<file path="src/rtl/tl_pkg.sv">
// Shared TileLink definitions: A-channel opcodes and opcode helpers.
package tl_pkg;

    typedef enum logic [2:0] {
        PUT_FULL_DATA    = 3'd0,
        PUT_PARTIAL_DATA = 3'd1,
        ARITHMETIC_DATA  = 3'd2,
        LOGICAL_DATA     = 3'd3,
        GET              = 3'd4,
        INTENT           = 3'd5,
        ACQUIRE_BLOCK    = 3'd6,
        ACQUIRE_PERM     = 3'd7
    } tl_a_op_e;

    // Data-carrying A opcodes occupy 0..3, so bit 2 clear means a data payload.
    function automatic logic has_data(input logic [2:0] opcode);
        return !opcode[2];
    endfunction

endpackage

</file>
<file path="src/rtl/tl_rr_arbiter.sv">
// Round-robin request picker: grants the first requester at or after ptr, wrapping.
// Purely combinational so callers decide when the pointer advances.
// Ports:
//   req      in   N      request vector
//   ptr      in   IdxW   highest-priority index this cycle
//   gnt_c    out  N      one-hot grant (zero when no request)
//   idx_c    out  IdxW   index of the granted requester
//   valid_c  out  1      any request present
module tl_rr_arbiter #(
    parameter  int unsigned N    = 4,
    localparam int unsigned IdxW = $clog2(N)
) (
    input  logic [N-1:0]    req,
    input  logic [IdxW-1:0] ptr,
    output logic [N-1:0]    gnt_c,
    output logic [IdxW-1:0] idx_c,
    output logic            valid_c
);

    int unsigned       pos;
    logic [IdxW-1:0]   cand;

    // Walk the requesters starting at ptr; the first hit wins.
    always_comb begin
        gnt_c   = '0;
        idx_c   = '0;
        valid_c = 1'b0;
        pos     = 0;
        cand    = '0;
        for (int unsigned i = 0; i < N; i++) begin
            pos = 32'(ptr) + i;
            if (pos >= N) begin
                pos = pos - N;
            end
            cand = IdxW'(pos);
            if (!valid_c && req[cand]) begin
                valid_c     = 1'b1;
                idx_c       = cand;
                gnt_c[cand] = 1'b1;
            end
        end
    end

endmodule

</file>
<file path="src/rtl/tl_a_burst_arbiter.sv">
// Round-robin arbiter sharing one TileLink A channel between NumHosts requesters.
// A multi-beat burst keeps the grant until its last beat; the outgoing source is
// widened with the host index, and D responses are steered back by those bits.
// Ports:
//   clk_i, rst_i                      clock, synchronous active-high reset
//   host_a_valid/ready                per-host A handshake
//   host_a_opcode/size/source/address/data   per-host A payload, flattened
//   dev_a_valid/ready, dev_a_*        shared A channel toward the device
//   dev_d_valid/ready, dev_d_source   D response from the device
//   host_d_valid/ready                per-host D handshake
module tl_a_burst_arbiter
    import tl_pkg::*;
#(
    parameter  int unsigned NumHosts    = 4,
    parameter  int unsigned DataWidth   = 64,
    parameter  int unsigned AddrWidth   = 56,
    parameter  int unsigned SourceWidth = 4,
    parameter  int unsigned MaxSize     = 6,
    localparam int unsigned IdxW        = $clog2(NumHosts),
    localparam int unsigned SizeW       = $clog2(MaxSize + 1),
    localparam int unsigned OutSrcW     = SourceWidth + IdxW
) (
    input  logic                            clk_i,
    input  logic                            rst_i,
    input  logic [NumHosts-1:0]             host_a_valid,
    output logic [NumHosts-1:0]             host_a_ready,
    input  logic [NumHosts*3-1:0]           host_a_opcode,
    input  logic [NumHosts*SizeW-1:0]       host_a_size,
    input  logic [NumHosts*SourceWidth-1:0] host_a_source,
    input  logic [NumHosts*AddrWidth-1:0]   host_a_address,
    input  logic [NumHosts*DataWidth-1:0]   host_a_data,
    output logic                            dev_a_valid,
    input  logic                            dev_a_ready,
    output logic [2:0]                      dev_a_opcode,
    output logic [SizeW-1:0]                dev_a_size,
    output logic [OutSrcW-1:0]              dev_a_source,
    output logic [AddrWidth-1:0]            dev_a_address,
    output logic [DataWidth-1:0]            dev_a_data,
    input  logic                            dev_d_valid,
    output logic                            dev_d_ready,
    input  logic [OutSrcW-1:0]              dev_d_source,
    output logic [NumHosts-1:0]             host_d_valid,
    input  logic [NumHosts-1:0]             host_d_ready
);

    localparam int unsigned BusLg = $clog2(DataWidth / 8);
    localparam int unsigned BeatW = MaxSize + 1 - BusLg;

    typedef enum logic {ST_IDLE, ST_BURST} state_e;

    // Per-host views of the flattened payload buses.
    logic [2:0]             op_arr   [NumHosts];
    logic [SizeW-1:0]       size_arr [NumHosts];
    logic [SourceWidth-1:0] src_arr  [NumHosts];
    logic [AddrWidth-1:0]   addr_arr [NumHosts];
    logic [DataWidth-1:0]   data_arr [NumHosts];

    for (genvar h = 0; h < NumHosts; h++) begin : g_unpack
        assign op_arr[h]   = host_a_opcode[h*3 +: 3];
        assign size_arr[h] = host_a_size[h*SizeW +: SizeW];
        assign src_arr[h]  = host_a_source[h*SourceWidth +: SourceWidth];
        assign addr_arr[h] = host_a_address[h*AddrWidth +: AddrWidth];
        assign data_arr[h] = host_a_data[h*DataWidth +: DataWidth];
    end

    state_e              state_q, state_d;
    logic [IdxW-1:0]     rr_ptr_q, rr_ptr_d;
    logic [IdxW-1:0]     lock_idx_q, lock_idx_d;
    logic                hold_q, hold_d;
    logic [BeatW-1:0]    beats_left_q, beats_left_d;

    logic [NumHosts-1:0] arb_gnt;
    logic [IdxW-1:0]     arb_idx;
    logic                arb_any;

    logic                locked;
    logic [IdxW-1:0]     sel_idx;
    logic [NumHosts-1:0] sel_onehot;
    logic                sel_valid;
    logic                a_fire;
    logic [BeatW-1:0]    req_beats;

    tl_rr_arbiter #(.N(NumHosts)) u_rr (
        .req     (host_a_valid),
        .ptr     (rr_ptr_q),
        .gnt_c   (arb_gnt),
        .idx_c   (arb_idx),
        .valid_c (arb_any)
    );

    function automatic logic [IdxW-1:0] next_idx(input logic [IdxW-1:0] i);
        return (32'(i) == NumHosts - 1) ? '0 : i + IdxW'(1);
    endfunction

    // State register.
    always_ff @(posedge clk_i) begin
        if (rst_i) begin
            state_q      <= ST_IDLE;
            rr_ptr_q     <= '0;
            lock_idx_q   <= '0;
            hold_q       <= 1'b0;
            beats_left_q <= '0;
        end else begin
            state_q      <= state_d;
            rr_ptr_q     <= rr_ptr_d;
            lock_idx_q   <= lock_idx_d;
            hold_q       <= hold_d;
            beats_left_q <= beats_left_d;
        end
    end

    // Grant selection, A mux and next-state logic.
    always_comb begin
        state_d       = state_q;
        rr_ptr_d      = rr_ptr_q;
        lock_idx_d    = lock_idx_q;
        hold_d        = hold_q;
        beats_left_d  = beats_left_q;
        host_a_ready  = '0;
        req_beats     = BeatW'(1);

        // A burst, or a beat offered but not yet taken, pins the grant.
        locked     = (state_q == ST_BURST) || hold_q;
        sel_idx    = locked ? lock_idx_q : arb_idx;
        sel_onehot = locked ? (NumHosts'(1) << lock_idx_q) : arb_gnt;
        sel_valid  = (locked ? host_a_valid[lock_idx_q] : arb_any) && !rst_i;
        a_fire     = sel_valid && dev_a_ready;

        dev_a_valid   = sel_valid;
        dev_a_opcode  = op_arr[sel_idx];
        dev_a_size    = size_arr[sel_idx];
        dev_a_source  = {sel_idx, src_arr[sel_idx]};
        dev_a_address = addr_arr[sel_idx];
        dev_a_data    = data_arr[sel_idx];
        if (a_fire) begin
            host_a_ready = sel_onehot;
        end

        if (has_data(op_arr[sel_idx]) && (size_arr[sel_idx] > SizeW'(BusLg))) begin
            req_beats = BeatW'(1) << (size_arr[sel_idx] - SizeW'(BusLg));
        end

        case (state_q)
            ST_IDLE: begin
                if (a_fire) begin
                    hold_d = 1'b0;
                    if (req_beats != BeatW'(1)) begin
                        state_d      = ST_BURST;
                        lock_idx_d   = sel_idx;
                        beats_left_d = req_beats - BeatW'(1);
                    end else begin
                        rr_ptr_d = next_idx(sel_idx);
                    end
                end else if (sel_valid) begin
                    hold_d     = 1'b1;
                    lock_idx_d = sel_idx;
                end
            end
            ST_BURST: begin
                if (a_fire) begin
                    beats_left_d = beats_left_q - BeatW'(1);
                    if (beats_left_q == BeatW'(1)) begin
                        state_d  = ST_IDLE;
                        rr_ptr_d = next_idx(lock_idx_q);
                    end
                end
            end
            default: state_d = ST_IDLE;
        endcase
    end

    // D demux: the top IdxW source bits name the host.
    logic [IdxW-1:0] d_idx;
    logic            d_idx_ok;
    logic            unused_d_src;

    assign d_idx        = dev_d_source[OutSrcW-1 -: IdxW];
    assign unused_d_src = ^dev_d_source[SourceWidth-1:0];

    if ((32'd1 << IdxW) == NumHosts) begin : g_pow2_idx
        assign d_idx_ok = 1'b1;
    end else begin : g_npow2_idx
        assign d_idx_ok = (32'(d_idx) < NumHosts);
    end

    assign host_d_valid = (dev_d_valid && d_idx_ok && !rst_i) ? (NumHosts'(1) << d_idx) : '0;
    assign dev_d_ready  = d_idx_ok && !rst_i && host_d_ready[d_idx];

    a_d_idx_range: assert property (@(posedge clk_i) disable iff (rst_i) dev_d_valid |-> d_idx_ok);

endmodule

</file>
<file path="config.mk">
export PLATFORM = asap7
export DESIGN_NAME = tl_a_burst_arbiter
export DESIGN_NICKNAME = d
export VERILOG_FILES = /design/src/rtl/tl_pkg.sv /design/src/rtl/tl_rr_arbiter.sv /design/src/rtl/tl_a_burst_arbiter.sv
export SDC_FILE = /design/constraint.sdc
export NUM_CORES = 1
export LEC_CHECK = 0
export BUFFER_PORTS_ARGS = -buffer_cell BUFx2_ASAP7_75t_R
export CAP_MARGIN = 20
export CORE_AREA = 0.8 0.8 22.2 22.4
export CORNER = TC
export DETAILED_ROUTE_END_ITERATION = 7
export DIE_AREA = 0 0 23 23.2
export SYNTH_ARGS = -nofsm -noshare
export SYNTH_HDL_FRONTEND = slang
export SYNTH_SLANG_ARGS = --single-unit
</file>
<file path="constraint.sdc">
# times in ps, capacitances in fF
create_clock -name clk_i -period 570 [get_ports clk_i]
set_input_delay 28.5 -clock clk_i [delete_from_list [all_inputs] [get_ports clk_i]]
set_output_delay 28.5 -clock clk_i [all_outputs]
set_load 2 [all_outputs]
</file>
<file path="asap7_excerpts/config.mk">
# From asap7/config.mk (excerpt)
# The design's config.mk overrides what is set with ?=.
export DONT_USE_CELLS          = *x1p*_ASAP7* *xp*_ASAP7*
export DONT_USE_CELLS          += SDF* ICG*
export MIN_ROUTING_LAYER       ?= M2
export MIN_CLK_ROUTING_LAYER   ?= M4
export MAX_ROUTING_LAYER       ?= M7
</file>
<file path="asap7_excerpts/tech.lef">
# From asap7/lef/asap7_tech_1x_201209.lef (excerpt)
LAYER M2
  TYPE ROUTING ;
  DIRECTION HORIZONTAL ;
  WIDTH 0.018 ;
  PITCH 0.045 0.036 ;
END M2
LAYER M3
  TYPE ROUTING ;
  DIRECTION VERTICAL ;
  PITCH 0.036 ;
  WIDTH 0.018 ;
END M3
LAYER M4
  TYPE ROUTING ;
  DIRECTION HORIZONTAL ;
  PITCH 0.048 ;
  WIDTH 0.024 ;
END M4
LAYER M5
  TYPE ROUTING ;
  DIRECTION VERTICAL ;
  PITCH 0.048 ;
  WIDTH 0.024 ;
END M5
LAYER M6
  TYPE ROUTING ;
  DIRECTION HORIZONTAL ;
  PITCH 0.064 ;
  WIDTH 0.032 ;
END M6
LAYER M7
  TYPE ROUTING ;
  DIRECTION VERTICAL ;
  PITCH 0.064 ;
  WIDTH 0.032 ;
  TYPE ROUTING ;
  DIRECTION VERTICAL ;
END M7
# From asap7/lef/asap7sc7p5t_28_R_1x_220121a.lef (excerpt)
SITE asap7sc7p5t
  CLASS CORE ;
  SIZE 0.054 BY 0.270 ;
END asap7sc7p5t
</file>
<file path="asap7_excerpts/setRC.tcl">
# From asap7/setRC.tcl (excerpt)
# kohm/um and fF/um, for estimates until the routed wires are extracted.
set_layer_rc -layer M2 -resistance 4.62311E-02 -capacitance 1.84542E-01
set_layer_rc -layer M3 -resistance 3.63251E-02 -capacitance 1.53955E-01
set_layer_rc -layer M4 -resistance 2.03083E-02 -capacitance 1.89434E-01
set_layer_rc -layer M5 -resistance 1.93005E-02 -capacitance 1.71593E-01
set_layer_rc -layer M6 -resistance 1.18619E-02 -capacitance 1.76146E-01
set_layer_rc -layer M7 -resistance 1.25311E-02 -capacitance 1.47030E-01
set_wire_rc -signal -resistance 3.23151E-02 -capacitance 1.73323E-01
set_wire_rc -clock -resistance 5.13971E-02 -capacitance 1.44549E-01
</file>
<file path="asap7_excerpts/cells.lib">
/* An excerpt, not the whole library; the values are those that the flow read. Cells: for some kinds
   of gate, the type with the most total area after synthesis of run 1. It also covers part of the
   worst setup path after layout of run 1. Some of that path's arcs have their delay table, with
   only the index points near the path's slews and loads. Of an arc's conditions, only those that
   set its delay on the path are kept. Further tables are examples, with their first few index
   points only. Units and nominal conditions, the same in each file, are given once. Other cells,
   attributes and tables are omitted. */
/* asap7/lib/NLDM/asap7sc7p5t_AO_RVT_TT_nldm_211120.lib.gz */
library (asap7sc7p5t_AO_RVT_TT_nldm_211120) {
  delay_model : table_lookup;
  capacitive_load_unit (1,ff);
  leakage_power_unit : "1pW";
  time_unit : "1ps";
  voltage_unit : "1V";
  input_threshold_pct_fall : 50;
  input_threshold_pct_rise : 50;
  nom_temperature : 25;
  nom_voltage : 0.7;
  output_threshold_pct_fall : 50;
  output_threshold_pct_rise : 50;
  slew_lower_threshold_pct_fall : 10;
  slew_lower_threshold_pct_rise : 10;
  slew_upper_threshold_pct_fall : 90;
  slew_upper_threshold_pct_rise : 90;
  operating_conditions (PVT_0P7V_25C) {
    process : 1;
    temperature : 25;
    voltage : 0.7;
  }
  lu_table_template (delay_template_7x7_x1) {
    variable_1 : input_net_transition;
    variable_2 : total_output_net_capacitance;
  }
  cell (AO21x1_ASAP7_75t_R) {
    area : 0.08748;
    leakage_power () {
      value : 121.333;
    }
    pin (Y) {
      direction : output;
      function : "(A1 * A2) + (B)";
    }
    pin (A1) {
      direction : input;
      capacitance : 0.556025;
      rise_capacitance : 0.556025;
      fall_capacitance : 0.547479;
    }
    pin (A2) {
      direction : input;
      capacitance : 0.57002;
      rise_capacitance : 0.57002;
      fall_capacitance : 0.56961;
    }
    pin (B) {
      direction : input;
      capacitance : 0.570737;
      rise_capacitance : 0.56451;
      fall_capacitance : 0.570737;
    }
  }
  cell (AO31x2_ASAP7_75t_R) {
    area : 0.23328;
    pin (Y) {
      direction : output;
      function : "(A1 * A2 * A3) + (B)";
      timing () {
        related_pin : "B";
        timing_sense : positive_unate;
        timing_type : combinational;
        when : "(A1 * A2 * !A3)";
        cell_fall (delay_template_7x7_x1) {
          index_1 ("10, 20");
          index_2 ("5.76, 11.52");
          values ( \
            "29.609, 39.3205", \
            "32.8447, 42.5675" \
          );
        }
      }
    }
    pin (A1) {
      direction : input;
      capacitance : 1.10756;
      rise_capacitance : 1.09548;
      fall_capacitance : 1.10756;
    }
    pin (A2) {
      direction : input;
      capacitance : 1.03094;
      rise_capacitance : 1.03094;
      fall_capacitance : 1.02899;
    }
    pin (A3) {
      direction : input;
      capacitance : 1.02065;
      rise_capacitance : 1.02065;
      fall_capacitance : 1.01781;
    }
    pin (B) {
      direction : input;
      capacitance : 0.911775;
      rise_capacitance : 0.911775;
      fall_capacitance : 0.910546;
    }
  }
}
/* asap7/lib/NLDM/asap7sc7p5t_INVBUF_RVT_TT_nldm_220122.lib.gz */
library (asap7sc7p5t_INVBUF_RVT_TT_nldm_211120) {
  lu_table_template (delay_template_7x7_x1) {
    variable_1 : input_net_transition;
    variable_2 : total_output_net_capacitance;
  }
  cell (INVx1_ASAP7_75t_R) {
    area : 0.04374;
    pin (Y) {
      direction : output;
      function : "!A";
      timing () {
        related_pin : "A";
        timing_sense : negative_unate;
        timing_type : combinational;
        cell_fall (delay_template_7x7_x1) {
          index_1 ("20, 40, 80");
          index_2 ("0.72, 1.44, 2.88");
          values ( \
            "10.1061, 13.3743, 18.4017", \
            "13.269, 17.8226, 24.5832", \
            "17.3575, 23.7179, 33.1966" \
          );
        }
      }
    }
    pin (A) {
      direction : input;
      capacitance : 0.619928;
      rise_capacitance : 0.619928;
      fall_capacitance : 0.619647;
    }
  }
}
/* asap7/lib/NLDM/asap7sc7p5t_OA_RVT_TT_nldm_211120.lib.gz */
library (asap7sc7p5t_OA_RVT_TT_nldm_211120) {
  lu_table_template (delay_template_7x7_x1) {
    variable_1 : input_net_transition;
    variable_2 : total_output_net_capacitance;
  }
  cell (OA21x2_ASAP7_75t_R) {
    area : 0.10206;
    leakage_power () {
      value : 177.822;
    }
    pin (Y) {
      direction : output;
      function : "(A1 * B) + (A2 * B)";
      timing () {
        related_pin : "B";
        timing_sense : positive_unate;
        timing_type : combinational;
        when : "(A1 * !A2)";
        cell_fall (delay_template_7x7_x1) {
          index_1 ("10, 20");
          index_2 ("1.44, 2.88");
          values ( \
            "18.7101, 21.695", \
            "22.3075, 25.2924" \
          );
        }
      }
    }
    pin (A1) {
      direction : input;
      capacitance : 0.554684;
      rise_capacitance : 0.547145;
      fall_capacitance : 0.554684;
    }
    pin (A2) {
      direction : input;
      capacitance : 0.584891;
      rise_capacitance : 0.583924;
      fall_capacitance : 0.584891;
    }
    pin (B) {
      direction : input;
      capacitance : 0.572654;
      rise_capacitance : 0.572654;
      fall_capacitance : 0.565111;
    }
  }
}
/* asap7/lib/NLDM/asap7sc7p5t_SEQ_RVT_TT_nldm_220123.lib */
library (asap7sc7p5t_SEQ_RVT_TT_nldm_220123) {
  lu_table_template (delay_template_7x7) {
    variable_1 : input_net_transition;
    variable_2 : total_output_net_capacitance;
  }
  cell (DFFHQNx1_ASAP7_75t_R) {
    area : 0.2916;
    pin (QN) {
      direction : output;
      function : "IQN";
      timing () {
        related_pin : "CLK";
        timing_sense : non_unate;
        timing_type : rising_edge;
        cell_rise (delay_template_7x7) {
          index_1 ("10, 20, 40");
          index_2 ("5.76, 11.52, 23.04");
          values ( \
            "74.7336, 98.3684, 144.016", \
            "77.9935, 101.628, 147.28", \
            "83.3979, 107.046, 152.682" \
          );
        }
      }
    }
    pin (CLK) {
      direction : input;
      capacitance : 0.474736;
      rise_capacitance : 0.474467;
      fall_capacitance : 0.474736;
    }
    pin (D) {
      direction : input;
      capacitance : 0.558822;
      rise_capacitance : 0.558822;
      fall_capacitance : 0.555706;
    }
    ff (IQN,IQNN) {
      clocked_on : "CLK";
      next_state : "!D";
    }
  }
}
/* asap7/lib/NLDM/asap7sc7p5t_SIMPLE_RVT_TT_nldm_211120.lib.gz */
library (asap7sc7p5t_SIMPLE_RVT_TT_nldm_211120) {
  lu_table_template (delay_template_7x7_x1) {
    variable_1 : input_net_transition;
    variable_2 : total_output_net_capacitance;
  }
  power_lut_template (power_template_7x7_x1) {
    variable_1 : input_transition_time;
    variable_2 : total_output_net_capacitance;
  }
  cell (AND2x2_ASAP7_75t_R) {
    area : 0.08748;
    leakage_power () {
      value : 149.786;
    }
    pin (Y) {
      direction : output;
      function : "(A * B)";
      internal_power () {
        related_pin : "B";
        rise_power (power_template_7x7_x1) {
          index_1 ("5, 10, 20");
          index_2 ("1.44, 2.88");
          values ( \
            "0.175097, 0.183024", \
            "0.171715, 0.179555", \
            "0.165623, 0.170173" \
          );
        }
      }
    }
    pin (A) {
      direction : input;
      capacitance : 0.483326;
      rise_capacitance : 0.483326;
      fall_capacitance : 0.470103;
    }
    pin (B) {
      direction : input;
      capacitance : 0.526322;
      rise_capacitance : 0.526025;
      fall_capacitance : 0.526322;
    }
  }
  cell (NAND2x1_ASAP7_75t_R) {
    area : 0.08748;
    pin (Y) {
      direction : output;
      function : "(!A) + (!B)";
      timing () {
        related_pin : "B";
        timing_sense : negative_unate;
        timing_type : combinational;
        cell_rise (delay_template_7x7_x1) {
          index_1 ("20, 40");
          index_2 ("2.88, 5.76");
          values ( \
            "22.6515, 34.1504", \
            "29.8862, 41.8162" \
          );
        }
      }
    }
    pin (A) {
      direction : input;
      capacitance : 0.990183;
      rise_capacitance : 0.990183;
      fall_capacitance : 0.953971;
    }
    pin (B) {
      direction : input;
      capacitance : 0.990331;
      rise_capacitance : 0.988843;
      fall_capacitance : 0.990331;
    }
  }
}
</file>
# Use of the excerpt's cells after synthesis of run 1
[synth_cells_by_type]
columns = ["lib_cell", "count", "total_area_um2"]
rows = [
  ["AND2x2", 394, 34.467],
  ["OA21x2", 133, 13.574],
  ["AO21x1", 138, 12.072],
  ["DFFHQNx1", 10, 2.916],
  ["NAND2x1", 8, 0.700],
  ["INVx1", 15, 0.656],
  ["AO31x2", 2, 0.467],
  ["types not in the excerpt (29)", 301, 27.673],
  ["all cells", 1001, 92.525],
]

# Worst setup path after layout of run 1, arc by arc
# Extracted parasitics: loads include the wires, and delays are computed at the effective capacitance, not at the whole load.
[layout_path_start]
path_type = "register to output"
launch_clk_at_ps = 42.3
[layout_arcs]
columns = ["lib_cell", "pins", "edges", "wire_delay_in_ps", "input_slew_ps", "output_load_fF", "cell_delay_ps", "t_out_ps"]
rows = [
  ["DFFHQNx1", "CLK to QN", "rise to rise", 0.0, 11.4, 9.34, 89.4, 131.8],
  ["NAND2x2", "B to Y", "rise to fall", 0.7, 94.6, 4.88, 28.7, 161.2],
  ["NAND2x1", "B to Y", "fall to rise", 0.1, 37.5, 3.11, 29.8, 191.1],
  ["INVx1", "A to Y", "rise to fall", 0.2, 43.5, 0.98, 15.3, 206.6],
  ["AO31x2", "B to Y", "fall to fall", 0.1, 16.7, 5.98, 32.0, 238.7],
  ["BUFx10", "A to Y", "fall to fall", 0.1, 25.1, 107.34, 38.7, 277.5],
  ["AND2x2", "B to Y", "fall to fall", 108.9, 342.5, 0.62, 70.5, 456.8],
  ["OR3x1", "C to Y", "fall to fall", 0.0, 17.8, 1.55, 34.7, 491.6],
  ["OA21x2", "B to Y", "fall to fall", 0.2, 18.9, 0.64, 20.2, 512.0],
  ["BUFx2", "A to Y", "fall to fall", 0.1, 11.5, 2.48, 22.7, 534.8],
]
[layout_path_end]
arrival_ps = 535.2
t_required_ps = 541.5
path_slack_ps = 6.3

==> results of run 1 <==
-- worst max path at each step --
stage | to | startpoint | slack, ps
detailed placement | beats_left_q[0]$_SDFFE_PP0P_ | state_q$_SDFF_PP0_ | 97
CTS | dev_a_address[39] | state_q$_SDFF_PP0_ | 78
floorplan | dev_a_data[58] | rr_ptr_q[1]$_SDFFE_PP0P_ | 202
global placement | beats_left_q[0]$_SDFFE_PP0P_ | state_q$_SDFF_PP0_ | 100
finish | dev_a_address[6] | state_q$_SDFF_PP0_ | 6
global route | dev_a_address[6] | state_q$_SDFF_PP0_ | 12
-- state kept, by name, summed over array words and instances, names as in the netlist --
name / count
beats_left_q: 4
lock_idx_q: 2
rr_ptr_q: 2
hold_q: 1
state_q: 1
-- cell type report --
cell class / count / share of cell area [%]
clock buffer: 4 / 0.4523
inverter: 20 / 0.7401
multi-input combinational: 875 / 57.25
sequential: 10 / 2.056
tap: 158 / 3.248
timing repair buffer: 689 / 36.26
-- kinds of logic after synthesis --
logic type | count (synthesis)
simple gates | 561
compound gates | 311
xor+xnor | 3
flops | 10
buf+inv | 116
-- power by group through the flow --
stage | Sequential, mW | Clock [mW] | Combinational (mW)
after global routing | 0.0464 | 0.0301 | 1.95
after floorplan | 0.0377 | 0 | 1.43
after detailed placement | 0.0461 | 0 | 1.86
after CTS | 0.0456 | 0.0292 | 1.86
final | 0.0455 | 0.0291 | 1.87
after global placement | 0.0461 | 0 | 1.85
-- routing by layer --
metal	up-vias	track usage, %	wire length (um)
M5	0	5.249	492
M2	5595	18.48	1437
M7	-	0	0
M6	0	0	0
M1	4591	-	-
M4	419	3.918	553
M3	972	15.63	1693
-- critical path: cells and delay by family, from the launching register on --
family          cells  cell delay (ps)
buf+inv             3               77
compound gates      2               52
flops               1               89
simple gates        4              164
-- layout by cell type, fill, tap and decap left out, types with 3 or more instances in the layout --
cell type,n
OA211x2,12
BUFx3,4
AND2x2,394
AO221x1,3
NAND2x1,8
OR2x2,3
AOI221x1,4
AND4x1,4
BUFx8,3
INVx1,15
AND3x1,10
OA21x2,133
DFFHQNx1,10
OR3x1,134
BUFx2,675
BUFx6f,7
OAI21x1,6
NOR2x1,3
AO21x1,138
-- metrics by stage --
step / util (%) / hold WS, ps / total power, mW / cells
2_1_floorplan: - / 51.26 / 1.465 / 1001
3_3_place_gp: 30.86 / 57.31 / 1.897 / 1751
3_5_place_dp: 30.86 / 57.56 / 1.902 / 1751
4_1_cts: 31.00 / 11.17 / 1.935 / 1755
5_1_grt: 31.10 / 14.50 / 2.029 / 1756
6_report: 31.10 / 11.65 / 1.943 / 1756
==> flow_summary.toml, run 1 <==
[clock_tree]
cts_root_buf = "BUFx8"
clk_pin_slew_worst_paths_ps = 11
htree_num_levels = 1
cts_buffer_depth = 2
cts_setup_buffers = 0
insertion_delay_ps = 43
hold_buffers = 0
clock-sinks = 10
tritoncts = "built"
numCtsBuffers = 3
cts_resized = 0

[die]
io_pins = 680
start_util_pct = 20.29
rows = 79
dieArea_um2 = 533.6
core_region_area_um2 = 456.1
die_w_um = 23
die_y_um = 23.20

[timing]
finalHoldViolCount = 0
fin_crit_sh_pct = 98.89
worstMarginPinSlew_ps = 353.4
drv_slew = 48
fin_skew_ps = 0.8673
setup_tns_ps = 0
finalSetupViolations = 0
clock.fmax_ghz = 1.774
max-slew-margin-rel_pct = -10.45
rsz0062_at_grt = "no"
finalWorstPathRequiredPeriod_ps = 563.7
worst_slack_ps = 6.334

[route]
routed_wl_um = 4176
drtIter0Drc = 200
routed_via_density = 6.593
antenna_left = 0
vias = 11577
dr.pass1.iters = 4
drc = 0
wire_per_inst_um = 2.378

[grt]
overflow = 0
grt_pass1_wl_um = 6040
grt_max_degree = 154
grt.total_usage_pct = 8.741
grt_pass1_vias = 11439

[logic_synthesis]
synth_area_leaders = "AND2x2 (37%), OA21x2 (15%), AO21x1 (13%), OR3x1 (13%), BUFx2 (7.0%)"
synth-adder-area-share_pct = 0
synth_xor_area_share_pct = 0.5200
ys.flop_type = "DFFHQNx1"
synth_compound_area_share_pct = 33.93
yosysWarnings = 1
syn_nets = 1539
netlist_top_cells_count = "AND2x2 (394), AO21x1 (138), OR3x1 (134), OA21x2 (133), BUFx2 (89)"
syn_area_um2 = 92.53
netlist_instances = 1001
async_flop_share_pct = 0
yosys.area.top_type = "AND2x2"
synth_top_area_share_pct = 37.25
synth.distinct_cells = 36
synth_comb_area_leader = "simple AND/OR/NAND/NOR gates"
syn_avg_cell_area_um2 = 0.09243
synthSimpleGateAreaFrac_pct = 53.29
ys_seq_area_share_pct = 3.152
synth_most_common_cell = "AND2x2"
yosys_register_bits = 10

[setup_path]
cp_max_fo = 153
cpPeakStageDelay_ps = 89
worstReg2RegEnd = "beats_left_q[0]$_SDFFE_PP0P_"
critical_path_class = "reg2out"
reg2reg_depth = 9
ff2ff_setup_slack_ps = 105
crit_chain = "NAND2x2 > NAND2x1 > INVx1 > AO31x2 > BUFx10 > AND2x2 > OR3x1 > OA21x2 > BUFx2"
cp_slowest_cell = "DFFHQNx1"
cp.arrival_ps = 535
crit_path_end_kind = "primary output"
r2r_start = "state_q$_SDFF_PP0_"
worstPathRequired_ps = 542
setup.worst_path.start_class = "flop"

[final_layout]
multi_input_area_um2 = 81.20
seqCellArea_um2 = 2.916
areaGrowthSynthToFinish_pct = 53.29
fin_nets = 2137
fillCellCount = 2231
drive_gt1_share_pct = 78.54
antennaDiodeCount = 0
final_area_um2 = 141.8

[place]
portBuffers = 675
dp.final_hpwl_um = 3470
dpl_worst_slack_ps = 96.77
dpl_cell_area_um2 = 140.8
gp_congestion = 0.6267

[hold_path]
hold_depth = 2
min_to = "rr_ptr_q[0]$_SDFFE_PP0P_"
hp-class = "in2reg"
holdCritStartpoint = "rst_i"

[power]
p_leak_nw = 128.8
p_per_area_nw_per_um2 = 13700
pwr-share-comb_pct = 96.2
clockPowerShare_pct = 1.5
power_switching_uw = 878.4
sw_frac_of_total_pct = 45.21
internal-power_mw = 1.064
vdd_ir_drop_max_v = 0.004879
pwr-share-seq_pct = 2.3

[status]
violations = "slew limit"
outcome = "finished with violations"

[run]
maxCapViolCount = 0
Note: power is estimated with default switching activity, not from simulation.
==> run 2: changes to the inputs <==
BUFFER_PORTS_ARGS = not set   (was -buffer_cell BUFx2_ASAP7_75t_R)
CORE_AREA = 0.8 0.8 22.5 22.7   (was 0.8 0.8 22.2 22.4)
DIE_AREA = 0 0 23.3 23.5   (was 0 0 23 23.2)
DONT_BUFFER_PORTS = 1   (was not set)
==> flow_summary.toml, run 2 (synthesized netlist as in run 1, its figures left out) <==
[route]
routed_via_density = 8.264
drtIter0Drc = 223
vias = 8975
routed_wl_um = 3383
dr.pass1.iters = 4
wire_per_inst_um = 3.115
drc = 0
antenna_left = 0

[timing]
rsz0062_at_grt = "no"
max-slew-margin-rel_pct = -6.938
clock.fmax_ghz = 1.800
drv_slew = 76
fin_skew_ps = 0.9069
worstMarginPinSlew_ps = 342.2
fin_crit_sh_pct = 97.47
finalWorstPathRequiredPeriod_ps = 555.6
finalHoldViolCount = 0
setup_tns_ps = 0
finalSetupViolations = 0

[setup_path]
critical_path_class = "reg2out"
setup.worst_path.start_class = "flop"
cp_max_fo = 114
worstPathRequired_ps = 542
crit_path_end_kind = "primary output"
cp.arrival_ps = 527

[grt]
grt_pass1_vias = 8667
grt.total_usage_pct = 6.647
grt_pass1_wl_um = 4683
overflow = 0
grt_max_degree = 117

[status]
violations = "slew limit"
outcome = "finished with violations"

[clock_tree]
numCtsBuffers = 3
insertion_delay_ps = 42
cts_buffer_depth = 2
htree_num_levels = 1
tritoncts = "built"
cts_root_buf = "BUFx8"
cts_setup_buffers = 0
clk_pin_slew_worst_paths_ps = 11
clock-sinks = 10

[die]
io_pins = 680
rows = 81
die_y_um = 23.50
start_util_pct = 19.54
core_region_area_um2 = 473.6
dieArea_um2 = 547.6
die_w_um = 23.30

[final_layout]
largestRegisters = "beats_left_q: 4 flops, lock_idx_q: 2 flops, rr_ptr_q: 2 flops"
fin_nets = 1463
areaGrowthSynthToFinish_pct = -0.1579
drive_gt1_share_pct = 62.88
regMostFlops = "beats_left_q"
largest_reg_flops = 4
seqCellArea_um2 = 2.916
antennaDiodeCount = 0
multi_input_area_um2 = 81.20
fillCellCount = 1966
final_cell_mix = "AND2x2 (394), AO21x1 (138), OR3x1 (134)"
final_common_cell = "AND2x2"

[place]
portBuffers = 0
gp_congestion = 0.6505
dp.final_hpwl_um = 2867

[run]
maxCapViolCount = 0

[hold_path]
hp-class = "in2reg"
==> run 2: timing repair <==
item	in CTS	in global routing
hold endpoints to repair	2	0
hold buffers	3	0
resized for setup	0	0
==> run 2: metal layers <==
metal  routed length (um)  up-vias  GRT usage, %
M1                      -     3243             -
M2                   1031     4280         13.24
M3                   1275     1020         10.92
M4                    687      430         5.319
M5                    389        2         3.854
M6                      0        0             0
M7                      0        -             0
==> run 2: worst max-delay path, cell delays in order, from the launching register on <==
cell and delay [ps]:
DFFHQNx1 93, NAND2x2 31, NAND2x1 29, INVx1 15, AO31x2 42, BUFx10 42, AND2x2 71, OR3x1 31
OA21x2 23
==> run 2: path summary, 6_finish.rpt <==
path / from / endpoint / slack (ps) / cells past startpoint
setup / recovery: state_q$_SDFF_PP0_ / dev_a_address[3] / 14 / 8
hold / removal: rst_i / lock_idx_q[0]$_SDFFE_PP0P_ / 1 / 2
setup reg to reg: state_q$_SDFF_PP0_ / rr_ptr_q[0]$_SDFFE_PP0P_ / 82 / 10
hold reg to reg: lock_idx_q[1]$_SDFFE_PP0P_ / lock_idx_q[1]$_SDFFE_PP0P_ / 88 / 2
==> run 2: cell type report <==
type	instances	area share, %
flip-flops and latches	10	3.157
repair buffers	15	2.004
well taps	162	5.114
multi-input cells	875	87.89
clock buffers	4	0.6944
inverters	20	1.136
==> run 2: through the flow <==
| step | cells | util [%] | hold WS [ps] | worst slack [ps] | area [um^2] |
|---|---|---|---|---|---|
| global placement | 1079 | 19.33 | 25.73 | 113.9 | 91.52 |
| CTS | 1086 | 19.51 | 0.02034 | 59.27 | 92.38 |
| floorplan | 1001 | - | 51.26 | 201.6 | 92.52 |
| detailed placement | 1079 | 19.33 | 25.78 | 106.7 | 91.52 |
| finish | 1086 | 19.51 | 1.181 | 14.41 | 92.38 |
| global route | 1086 | 19.51 | 1.052 | 16.81 | 92.38 |
Power of run 2 is left out: the tool's default activity adds up to more than one toggle a clock period on the data nets, which glitch-free logic cannot reach.
==> run 3: changes to the inputs <==
ABC_AREA = 1   (was not set)
CORE_AREA = 0.8 0.8 22.3 22.5   (was 0.8 0.8 22.5 22.7)
DIE_AREA = 0 0 23.1 23.3   (was 0 0 23.3 23.5)
SETUP_SLACK_MARGIN = 10.0   (was not set)
==> flow_summary.toml, run 3 <==
[die]
core_region_area_um2 = 463.1
dieArea_um2 = 538.2
rows = 80
die_y_um = 23.30
io_pins = 680
start_util_pct = 15.55
die_w_um = 23.10

[timing]
drv_slew = 0
max-slew-margin-rel_pct = 22.01
finalSetupViolations = 0
worst_slack_ps = 20.72
setup_tns_ps = 0
whs_ps = 0.8126
fin_skew_ps = 0.9384
fin_crit_sh_pct = 96.37
worstMarginPinSlew_ps = 249.6
finalHoldViolCount = 0
finalWorstPathRequiredPeriod_ps = 549.3
rsz0062_at_grt = "no"
clock.fmax_ghz = 1.821

[route]
antenna_left = 0
drc = 0
routed_via_density = 9.832
routed_wl_um = 3174
drtIter0Drc = 420
dr.pass1.iters = 4
wire_per_inst_um = 4.101
vias = 7610

[setup_path]
r2r_start = "rr_ptr_q[0]$_SDFFE_PP0P_"
setup.worst_path.start_class = "flop"
worstReg2RegEnd = "beats_left_q[1]$_SDFFE_PP0P_"
cp.arrival_ps = 521
critical_path_class = "reg2out"
worstPathRequired_ps = 542
crit_top_cell = "NOR2x1"
cp_slowest_cell = "DFFHQNx1"
cpPeakStageDelay_ps = 55
reg2reg_depth = 16
crit_path_end_kind = "primary output"
crit_chain = "BUFx3 > NOR2x1 > NOR2x1 > NOR2x1 > NOR2x1 > AOI21x1 > OAI21x1 > AOI21x1 > BUFx6f > OA21x2 > OA21x2 > AO221x1"
ff2ff_setup_slack_ps = 101
cp_max_fo = 75

[clock_tree]
insertion_delay_ps = 42
numCtsBuffers = 3
clk_pin_slew_worst_paths_ps = 11
cts_setup_buffers = 0
tritoncts = "built"
clock-sinks = 10
htree_num_levels = 1
cts_buffer_depth = 2
cts_root_buf = "BUFx8"

[grt]
overflow = 0
grt_use_m2_pct = 9.970
use_m3_pct = 11.17
grt_max_degree = 76
grt_pass1_vias = 7416
busiest_layer = "M3"
grt_use_m4_pct = 6.712
grt.total_usage_pct = 6.246
grt_pass1_wl_um = 4216

[place]
portBuffers = 0
gp_congestion = 0.6248
dpl_worst_slack_ps = 87.40
dp.final_hpwl_um = 2748
dpl_cell_area_um2 = 72.83

[logic_synthesis]
synth_comb_area_leader = "compound AO/OA/AOI/OAI gates"
synthSimpleGateAreaFrac_pct = 13.52
syn_area_um2 = 72.03
synth_most_common_cell = "OA21x2"
ys_seq_area_share_pct = 4.049
synth_area_leaders = "OA21x2 (37%), AO221x1 (26%), BUFx2 (7.0%), NAND2x1 (4.5%), NOR2x1 (4.3%)"
async_flop_share_pct = 0
yosys.area.top_type = "OA21x2"
synth_top_area_share_pct = 36.56
syn_nets = 1210
netlist_top_cells_count = "OA21x2 (258), AO221x1 (126), BUFx2 (69), NAND2x1 (37), NOR2x1 (35)"
synth_xor_area_share_pct = 0.4453
synth.distinct_cells = 27
yosys_register_bits = 10
ys.flop_type = "DFFHQNx1"
netlist_instances = 672
synth_compound_area_share_pct = 71.66
yosysWarnings = 1
syn_avg_cell_area_um2 = 0.1072
synth-adder-area-share_pct = 0

[hold_path]
min_to = "state_q$_SDFF_PP0_"
hp-class = "in2reg"
hold_depth = 2
holdCritStartpoint = "rst_i"

[final_layout]
largestRegisters = "beats_left_q: 4 flops, lock_idx_q: 2 flops, rr_ptr_q: 2 flops"
final_cell_mix = "OA21x2 (258), AO221x1 (126), NAND2x1 (37)"
fin_nets = 1154
antennaDiodeCount = 0
drive_gt1_share_pct = 49.19
areaGrowthSynthToFinish_pct = 2.126
final_area_um2 = 73.56
regMostFlops = "beats_left_q"
final_common_cell = "OA21x2"
largest_reg_flops = 4

[run]
maxCapViolCount = 0

[status]
outcome = "complete, no violations"
-- run 3: changes by cell type in the layout (fill, tap and decap cells not counted), sizes merged, moves of 12 or more --
cell   delta
AND2    -381
AO21    -131
AO221   +122
AOI21    +23
INV      +12
NAND2    +31
NOR2     +34
OA21    +125
OAI21    +17
OR3     -132
-- run 3: area by class of cell --
cell class / instances / area, um^2
repair buffers: 17 / 2.333
inverters: 32 / 1.443
clock buffers: 3 / 0.5249
multi-input cells: 552 / 61.67
well taps: 160 / 4.666
flip-flops and latches: 10 / 2.916
fillers: 1806 / 389.5
-- run 3: cells by family (layout without fill, tap and decap cells) --
kind of cell / Yosys count / in the layout
xor gates and xnor gates: 2 / 2
buffers and inverters: 110 / 52
AOI/OAI and AO/OA: 445 / 445
DFF: 10 / 10
and+or+nand+nor: 105 / 105
-- run 3: timing repair --
action / CTS / global route
hold buffers: 2 / 0
hold endpoints to repair: 3 / 0
setup endpoints to repair: 0 / 2
resized for setup: 0 / 3
-- run 3: per-layer routing --
| metal | part of all wire (%) | wire length (um) |
|---|---|---|
| M2 | 24 | 765 |
| M3 | 40 | 1258 |
| M4 | 25 | 797 |
| M5 | 10 | 328 |
| M6 | 0.72 | 23 |
| M7 | 0 | 0 |
-- run 3: per-stage QoR --
step | utilization [%] | std cells
after floorplan | - | 672
after global placement | 15.73 | 769
after detailed placement | 15.73 | 769
after CTS | 15.87 | 774
after global routing | 15.88 | 774
final | 15.88 | 774
-- run 3: worst max-delay path by stage --
| stage | slack, ps | start | to | cells past startpoint |
|---|---|---|---|---|
| 6_report | 21 | rr_ptr_q[0]$_SDFFE_PP0P_ | dev_a_data[32] | 12 |
| 5_1_grt | 17 | rr_ptr_q[0]$_SDFFE_PP0P_ | dev_a_address[45] | 11 |
| 4_1_cts | 40 | rr_ptr_q[0]$_SDFFE_PP0P_ | dev_a_address[45] | 11 |
| 3_3_place_gp | 92 | rr_ptr_q[0]$_SDFFE_PP0P_ | dev_a_address[45] | 11 |
| 2_1_floorplan | 155 | rr_ptr_q[0]$_SDFFE_PP0P_ | dev_a_address[10] | 12 |
| 3_5_place_dp | 87 | rr_ptr_q[0]$_SDFFE_PP0P_ | dev_a_address[45] | 11 |
-- run 3: critical path: cells and delay by family, from the launching register on --
kind	cells	cell delay, ps
compound gates	6	174
buf+inv	2	76
flops	1	55
simple gates	4	95
Power of run 3 is left out for the same reason.
